[src/rtl/tx_voq_arbiter.sv]
// tx_voq_arbiter: per-source descriptor FIFOs (VOQs) feeding a round-robin offer stage for tx_mac_control.
// Define TX_VOQ_ARB_STATS_EN to add saturating grant/drop statistics counters.
module tx_voq_arbiter #(
   parameter int NUM_PORTS  = 4,
   parameter int VOQ_DEPTH  = 256,
   parameter int DESC_DEPTH = 8,
   localparam int PTR_W = $clog2(VOQ_DEPTH),
   localparam int SRC_W = $clog2(NUM_PORTS)
) (
   input  logic                       switch_clk,
   input  logic                       switch_rst_n,
   input  logic [NUM_PORTS-1:0]       enq_valid_i,
   input  logic [NUM_PORTS*PTR_W-1:0] enq_ptr_i,
   output logic [NUM_PORTS-1:0]       enq_ready_o,
   output logic                       voq_valid_o,
   output logic [PTR_W-1:0]           voq_ptr_o,
   output logic [SRC_W-1:0]           voq_src_o,
   input  logic                       voq_ready_i,
   output logic [NUM_PORTS-1:0]       q_empty_o
`ifdef TX_VOQ_ARB_STATS_EN
   ,
   output logic [NUM_PORTS*16-1:0]    grant_count_o,
   output logic [15:0]                enq_drop_count_o
`endif
);

   localparam int AW    = $clog2(DESC_DEPTH);
   localparam int CNT_W = AW + 1;

   typedef enum logic {
      IDLE  = 1'b0,
      OFFER = 1'b1
   } state_e;

   state_e               state_q;
   logic [SRC_W-1:0]     rr_q;
   logic [SRC_W-1:0]     rr_d;
   logic [PTR_W-1:0]     mem_q [NUM_PORTS][DESC_DEPTH];
   logic [AW-1:0]        rd_q  [NUM_PORTS];
   logic [AW-1:0]        wr_q  [NUM_PORTS];
   logic [CNT_W-1:0]     cnt_q [NUM_PORTS];
   logic [CNT_W-1:0]     cnt_d [NUM_PORTS];
   logic [NUM_PORTS-1:0] push_s;
   logic [NUM_PORTS-1:0] pop_s;
   logic                 found_s;
   logic [SRC_W-1:0]     grant_s;
   logic [SRC_W-1:0]     idx_s;

   // Round-robin search over the registered empty flags; scanning backwards leaves the nearest hit to rr_q.
   always_comb begin
      found_s = 1'b0;
      grant_s = '0;
      idx_s   = '0;
      for (int k = NUM_PORTS - 1; k >= 0; k--) begin
         idx_s   = SRC_W'((int'(rr_q) + k) % NUM_PORTS);
         found_s = found_s | ~q_empty_o[idx_s];
         grant_s = q_empty_o[idx_s] ? grant_s : idx_s;
      end
      rr_d = (grant_s == SRC_W'(NUM_PORTS - 1)) ? '0 : grant_s + SRC_W'(1);
   end

   // Per-FIFO push/pop qualification and next occupancy.
   always_comb begin
      push_s = '0;
      pop_s  = '0;
      cnt_d  = cnt_q;
      for (int i = 0; i < NUM_PORTS; i++) begin
         push_s[i] = enq_valid_i[i] & enq_ready_o[i];
         pop_s[i]  = (state_q == IDLE) && found_s && (grant_s == SRC_W'(i));
         case ({push_s[i], pop_s[i]})
            2'b10:   cnt_d[i] = cnt_q[i] + CNT_W'(1);
            2'b01:   cnt_d[i] = cnt_q[i] - CNT_W'(1);
            default: cnt_d[i] = cnt_q[i];
         endcase
      end
   end

   // FIFO pointers, occupancy and the registered ready/empty flags.
   always_ff @(posedge switch_clk or negedge switch_rst_n) begin
      if (!switch_rst_n) begin
         for (int i = 0; i < NUM_PORTS; i++) begin
            rd_q[i]  <= '0;
            wr_q[i]  <= '0;
            cnt_q[i] <= '0;
         end
         enq_ready_o <= '1;
         q_empty_o   <= '1;
      end else begin
         for (int i = 0; i < NUM_PORTS; i++) begin
            if (push_s[i]) wr_q[i] <= wr_q[i] + AW'(1);
            if (pop_s[i])  rd_q[i] <= rd_q[i] + AW'(1);
            cnt_q[i]       <= cnt_d[i];
            enq_ready_o[i] <= (cnt_d[i] != CNT_W'(DESC_DEPTH));
            q_empty_o[i]   <= (cnt_d[i] == CNT_W'(0));
         end
      end
   end

   // Descriptor storage; contents are meaningless while the pointers say empty, so no reset.
   always_ff @(posedge switch_clk) begin
      for (int i = 0; i < NUM_PORTS; i++) begin
         if (push_s[i]) mem_q[i][wr_q[i]] <= enq_ptr_i[i*PTR_W +: PTR_W];
      end
   end

   // Offer FSM: pop the granted head in IDLE, hold it in OFFER until tx_mac_control accepts.
   always_ff @(posedge switch_clk or negedge switch_rst_n) begin
      if (!switch_rst_n) begin
         state_q     <= IDLE;
         rr_q        <= '0;
         voq_valid_o <= 1'b0;
         voq_ptr_o   <= '0;
         voq_src_o   <= '0;
      end else begin
         case (state_q)
            IDLE: begin
               if (found_s) begin
                  voq_ptr_o   <= mem_q[grant_s][rd_q[grant_s]];
                  voq_src_o   <= grant_s;
                  voq_valid_o <= 1'b1;
                  rr_q        <= rr_d;
                  state_q     <= OFFER;
               end else begin
                  voq_valid_o <= 1'b0;
               end
            end
            OFFER: begin
               if (voq_ready_i) begin
                  voq_valid_o <= 1'b0;
                  state_q     <= IDLE;
               end
            end
            default: begin
               voq_valid_o <= 1'b0;
               state_q     <= IDLE;
            end
         endcase
      end
   end

`ifdef TX_VOQ_ARB_STATS_EN
   logic drop_s;
   assign drop_s = |(enq_valid_i & ~enq_ready_o);

   // Saturating per-source completed-transfer and rejected-enqueue counters.
   always_ff @(posedge switch_clk or negedge switch_rst_n) begin
      if (!switch_rst_n) begin
         grant_count_o    <= '0;
         enq_drop_count_o <= 16'h0000;
      end else begin
         for (int i = 0; i < NUM_PORTS; i++) begin
            if ((state_q == OFFER) && voq_ready_i && (voq_src_o == SRC_W'(i)) &&
                (grant_count_o[i*16 +: 16] != 16'hFFFF))
               grant_count_o[i*16 +: 16] <= grant_count_o[i*16 +: 16] + 16'd1;
         end
         if (drop_s && (enq_drop_count_o != 16'hFFFF))
            enq_drop_count_o <= enq_drop_count_o + 16'd1;
      end
   end
`endif

endmodule
[config.mk]
export PLATFORM = asap7
export DESIGN_NAME = tx_voq_arbiter
export DESIGN_NICKNAME = d
export VERILOG_FILES = /design/src/rtl/tx_voq_arbiter.sv
export SDC_FILE = /design/constraint.sdc
export NUM_CORES = 1
export LEC_CHECK = 0
export BUFFER_PORTS_ARGS = -buffer_cell BUFx2_ASAP7_75t_R
export CAP_MARGIN = 20
export CORE_UTILIZATION = 56
export CORNER = TC
export DETAILED_ROUTE_END_ITERATION = 6
export GPL_TIMING_DRIVEN = 0
export HOLD_SLACK_MARGIN = 8.0
export PLACE_DENSITY_LB_ADDON = 0.15
export SYNTH_ARGS = -nofsm -noshare
export SYNTH_HDL_FRONTEND = slang
export SYNTH_SLANG_ARGS = --single-unit
[constraint.sdc]
# times in ps, capacitances in fF
create_clock -name switch_clk -period 389 [get_ports switch_clk]
set_input_delay 116.7 -clock switch_clk [delete_from_list [all_inputs] [get_ports switch_clk]]
set_output_delay 116.7 -clock switch_clk [all_outputs]
set_load 2 [all_outputs]
==> impl_metrics.json, run 1 <==
{
  "status": "complete, but fails checks",
  "violations": "negative setup slack",
  "yosysWarningCount": 1,
  "crit_fanout": 5,
  "yosysMostFrequentCell": "DFFHQNx1",
  "place.gp.congestion": 0.685,
  "routed_wl_um": 5300,
  "hp-class": "in -> reg",
  "grt_pass1_wl_um": 7730,
  "setup_viol": 23,
  "rsz0062_at_grt": "true",
  "synth-async-reset-ratio_pct": 19.5,
  "die-height_um": 21.8,
  "fin_nets": 1811,
  "wl_per_cell_um": 2.74,
  "synth_area_um2": 219,
  "cts_sinks": 318,
  "cts_buffer_depth": 3,
  "period_needed_ps": 438,
  "root_buffer": "BUFx4",
  "worst_pin_slew_ps": 107,
  "grt_max_degree": 63,
  "final.setup_skew_ps": 6.28,
  "drive_gt1_share_pct": 35.3,
  "drv_slew": 0,
  "avgSynthCellArea_um2": 0.139,
  "hold_viol": 0,
  "max_cap_violations": 0,
  "grt.total_usage_pct": 13.2,
  "placeableCoreArea_um2": 383,
  "nFillCells": 1961,
  "cts_buffers": 39,
  "ys_ff_latch": 318,
  "crit_arrival_ps": 532,
  "clock_latency_ps": 100,
  "synth.top_cell.area_share_pct": 34.1,
  "start_util_pct": 57.1,
  "grt_pass1_vias": 13200,
  "clk_pin_slew_ps": 16,
  "cts_tree": "done",
  "dr.pass1.iters": 4,
  "startpoint_type": "flip-flop",
  "instances_no_fill": 1936,
  "synth_top_area_cell": "DFFHQNx1",
  "hpwlAfterDp_um": 3900,
  "io_pins": 58,
  "seqCellArea_um2": 98.2,
  "synth_common_cells": "256 x DFFHQNx1, 253 x AO21x1, 241 x NAND2x1",
  "ant_nets": 0,
  "yosys.cell_types.count": 35,
  "endpoint_kind": "flip-flop",
  "avgViaCountPerCell": 7.99,
  "slew_headroom_pct": 66.5,
  "rows": 72,
  "io_buffers": 57,
  "synthCells": 1573,
  "place_inst": 1835,
  "drt_iter0_drc": 356,
  "synth_top_flop_cell": "DFFHQNx1",
  "dieWidth_um": 21.8,
  "crit_type": "reg -> reg",
  "ys_seq_area_share_pct": 44.8,
  "remaining_drc_errors": 0,
  "critPathRequiredTime_ps": 483,
  "min_period_over_period_pct": 113,
  "fmax_mhz": 2280,
  "layout_setup_ws_ps": -49.2,
  "h-tree-depth": 2,
  "multi_input_area_um2": 110,
  "grt-ovfl-total": 0,
  "area_growth_pct": 12.8,
  "die_area_um2": 474,
  "vias": 15500,
  "n_antenna_cell": 0,
  "synth_area_leaders": "DFFHQNx1 34%, DFFASRHQNx1 11%, OA21x2 11%"
}
[layout by cell type (no fill, tap or decap), types with 39 or more instances in the layout]
cell         synthesis  routed
DFFASRHQNx1         62      62
BUFx8                0      39
INVx1               49      46
BUFx3               17      46
BUFx2              105     157
AO21x1             253     250
OA21x2             228     228
NAND2x1            241     240
TIEHIx1              1      62
NOR2x1              46      46
DFFHQNx1           256     256
OR3x1               57      57
AOI21x1             70      70
[stage by stage]
| stage | setup WS (ps) | utilization [%] | TNS [ps] | hold WS, ps | cell area, µm² |
|---|---|---|---|---|---|
| global placement | -65.4 | 60.1 | -683 | 58.1 | 230 |
| finish | -49.2 | 64.5 | -798 | 27.0 | 247 |
| detailed placement | -67.0 | 60.1 | -697 | 58.7 | 230 |
| floorplan | -38.4 | - | -126 | 56.2 | 222 |
| CTS | -49.5 | 63.8 | -720 | 22.8 | 244 |
| global route | -61.6 | 64.5 | -1062 | 18.0 | 247 |
[state kept, by name (all words and copies together), names as in the netlist, 2 cells and up]
signal / count
rr_q: 2
cnt_q: 16
enq_ready_o: 4
rd_q: 12
wr_q: 12
voq_ptr_o: 8
mem_q: 256
voq_src_o: 2
q_empty_o: 4
[cell type report]
class / instances / share of cell area, %
clock inverters: 1 / 0.0295
flip-flops and latches: 318 / 39.7
plain buffers: 122 / 4.74
well taps: 144 / 1.70
tie cells: 62 / 1.10
clock buffers: 64 / 3.65
inverters: 53 / 0.986
repair buffers: 97 / 3.62
multi-input cells: 1075 / 44.4
[timing repair]
item / 4_1_cts / 5_1_grt
setup buffers: 26 / 5
hold buffers: 0 / 0
gates cloned: 4 / 3
setup endpoints to repair: 25 / 31
endpoints found under the hold margin: 0 / 0
resized for setup: 66 / 24
pin swaps: 24 / 25
[logic make-up after synthesis]
| family | count (synthesis) | synth area share [%] |
|---|---|---|
| other | 1 | 0.0200 |
| AO/OA/AOI/OAI | 604 | 28.2 |
| flip-flops | 318 | 44.8 |
| buffers and inverters | 179 | 5.53 |
| XOR/XNOR | 33 | 2.42 |
| AND/OR/NAND/NOR | 434 | 18.6 |
| adder cells (fa/ha/maj) | 4 | 0.373 |
[path summary, 6_finish.rpt]
path	startpoint	end	slack, ps	cells past startpoint
max in group asynchronous	switch_rst_n	enq_ready_o[1]	235	3
max reg2reg	q_empty_o[1]	voq_ptr_o[3]	-49	13
min	voq_ready_i	state_q	27	2
min reg2reg	voq_src_o[0]	voq_src_o[0]	58	1
min in group asynchronous	switch_rst_n	cnt_q[4]	29	1
max	q_empty_o[1]	voq_ptr_o[3]	-49	13
[routing by layer]
layer / wire length [µm] / GRT usage (%) / vias up
M5: 197 / 3.36 / 0
M3: 2420 / 24.5 / 1085
M6: 0 / 0 / 0
M2: 2090 / 34.0 / 8538
M1: - / - / 5696
M7: 0 / 0 / -
M4: 593 / 2.79 / 150
[worst max-delay path: stages, from the launching register on]
cell and delay, ps:
DFFASRHQNx1 75, BUFx3 29, OAI21x1 9, AO221x2 42
OAI21x1 15, BUFx3 31, BUFx6f 20, AOI21x1 8
AO32x2 46, BUFx6f 28, BUFx12f 23, OR3x1 30
AO33x2 44, OA31x2 26
Power of run 1 is not shown: default switching activity piles up to over one toggle a cycle in this logic, so the estimate is an artifact.
==> inputs of run 2 (changes only) <==
--- a/config.mk
+++ b/config.mk
@@ -7,12 +7,16 @@
 export LEC_CHECK = 0
 export BUFFER_PORTS_ARGS = -buffer_cell BUFx2_ASAP7_75t_R
 export CAP_MARGIN = 20
-export CORE_UTILIZATION = 56
+export CELL_PAD_IN_SITES_DETAIL_PLACEMENT = 1
+export CELL_PAD_IN_SITES_GLOBAL_PLACEMENT = 1
+export CORE_ASPECT_RATIO = 0.6
+export CORE_UTILIZATION = 46
 export CORNER = TC
 export DETAILED_ROUTE_END_ITERATION = 6
 export GPL_TIMING_DRIVEN = 0
 export HOLD_SLACK_MARGIN = 8.0
 export PLACE_DENSITY_LB_ADDON = 0.15
+export SKIP_LAST_GASP = 1
 export SYNTH_ARGS = -nofsm -noshare
 export SYNTH_HDL_FRONTEND = slang
 export SYNTH_SLANG_ARGS = --single-unit
==> impl_metrics.json, run 2 (synthesis gave the netlist of run 1 again) <==
{
  "status": "complete, but fails checks",
  "violations": "negative setup slack",
  "crit_type": "reg -> reg",
  "hold_buffers": 0,
  "crit_arrival_ps": 498,
  "ant_nets": 0,
  "cts_buffers": 17,
  "grt-ovfl-total": 0,
  "startpoint": "q_empty_o[0]",
  "place.gp.congestion": 0.705,
  "start_util_pct": 46.5,
  "remaining_drc_errors": 0,
  "clock_latency_ps": 89,
  "regToRegEndpoint": "enq_ready_o[3]",
  "worst-r2r-setup-slack_ps": -43,
  "drt_iter0_drc": 410,
  "avgViaCountPerCell": 8.25,
  "nFillCells": 3060,
  "min_period_over_period_pct": 111,
  "setup_viol": 23,
  "drive_gt1_share_pct": 35.4,
  "vias": 15900,
  "critPathRequiredTime_ps": 455,
  "cts_tree": "done",
  "cts_sinks": 318,
  "routed_wl_um": 6190,
  "crit_fanout": 5,
  "wl_per_cell_um": 3.21,
  "worst_pin_slew_ps": 88.9,
  "seqCellArea_um2": 98.2,
  "h-tree-depth": 1,
  "dr.pass1.iters": 4,
  "period_needed_ps": 432,
  "grt_pass1_wl_um": 8770,
  "grt_pass1_vias": 14000,
  "rsz0062_at_grt": "true",
  "area_growth_pct": 13.4,
  "multi_input_area_um2": 112,
  "cts_buffer_depth": 3,
  "r2r-start": "q_empty_o[0]",
  "hpwlAfterDp_um": 4780,
  "instances_no_fill": 1928,
  "stdcell_area_um2": 248,
  "hold_viol": 0,
  "fmax_mhz": 2310,
  "grt.total_usage_pct": 12.8,
  "die-height_um": 18.9,
  "rows": 62,
  "n_antenna_cell": 0,
  "mostFrequentLayoutCell": "DFFHQNx1",
  "root_buffer": "BUFx8",
  "place_area_um2": 231,
  "slew_headroom_pct": 72.2,
  "crit_end": "enq_ready_o[3]",
  "io_pins": 58,
  "clk_pin_slew_ps": 21,
  "die_area_um2": 570,
  "final.setup_skew_ps": 8.41,
  "grt_max_degree": 27,
  "final_cell_mix": "256 x DFFHQNx1, 249 x AO21x1, 241 x NAND2x1",
  "worstRegToRegCells": 13,
  "fin_nets": 1805,
  "placeableCoreArea_um2": 471,
  "endpoint_kind": "flip-flop",
  "io_buffers": 57,
  "hp-class": "in -> async",
  "layout_setup_ws_ps": -43.5,
  "drv_slew": 0,
  "dieWidth_um": 30.2,
  "max_cap_violations": 0,
  "startpoint_type": "flip-flop",
  "place_inst": 1850,
  "largest_register_ffs": 256
}
==> run 2: how the worst min path moves through the flow <==
stage / depth (start not counted) / start / slack, ps / end
4_1_cts: 1 / switch_rst_n / 21 / voq_ptr_o[3]
3_5_place_dp: 1 / voq_src_o[0] / 59 / voq_src_o[0]
6_report: 1 / switch_rst_n / 22 / voq_ptr_o[3]
5_1_grt: 1 / switch_rst_n / 17 / voq_ptr_o[3]
2_1_floorplan: 1 / voq_src_o[0] / 56 / voq_src_o[0]
3_3_place_gp: 1 / voq_src_o[0] / 59 / voq_src_o[0]
==> run 2: what timing repair did <==
item / in CTS / in global routing
setup endpoints to repair: 32 / 27
setup buffers: 37 / 10
pin swaps: 23 / 13
gates cloned: 4 / 3
hold endpoints to repair: 0 / 0
resized for setup: 76 / 45
==> run 2: worst max-delay path, stage by stage (launching register included) <==
cell,delay (ps)
DFFASRHQNx1,81
INVx2,14
OA211x2,35
OA21x2,36
BUFx12f,23
AND3x4,23
AND2x4,20
FAx1,25
INVx1,13
OR5x1,42
OA21x2,22
XNOR2x2,32
AO21x1,17
OR2x2,20
==> run 2: layout make-up <==
class | count | area share [%]
inverters | 53 | 0.981
well taps | 156 | 1.83
tie cells | 62 | 1.09
plain buffers | 121 | 4.86
flip-flops and latches | 318 | 39.5
multi-input cells | 1075 | 45.0
clock buffers | 25 | 2.45
clock inverters | 4 | 0.129
repair buffers | 114 | 4.16
==> run 2: through the flow <==
step / TNS (ps) / util [%] / setup slack [ps] / hold slack (ps)
after floorplan: -126 / - / -38.4 / 56.2
after global placement: -941 / 49.0 / -75.3 / 58.9
after detailed placement: -1029 / 49.1 / -79.4 / 59.4
after CTS: -569 / 52.1 / -37.1 / 20.8
after global routing: -901 / 52.7 / -50.6 / 17.1
final: -707 / 52.7 / -43.5 / 21.9
==> run 2: routing by layer <==
metal	track usage, %	vias up	wire length [µm]
M1	-	5659	-
M2	36.5	9078	2670
M3	20.3	1037	2420
M4	5.26	109	951
M5	1.37	20	95
M6	0.868	0	52
M7	0	-	0
Power of run 2 is left out for the same reason.
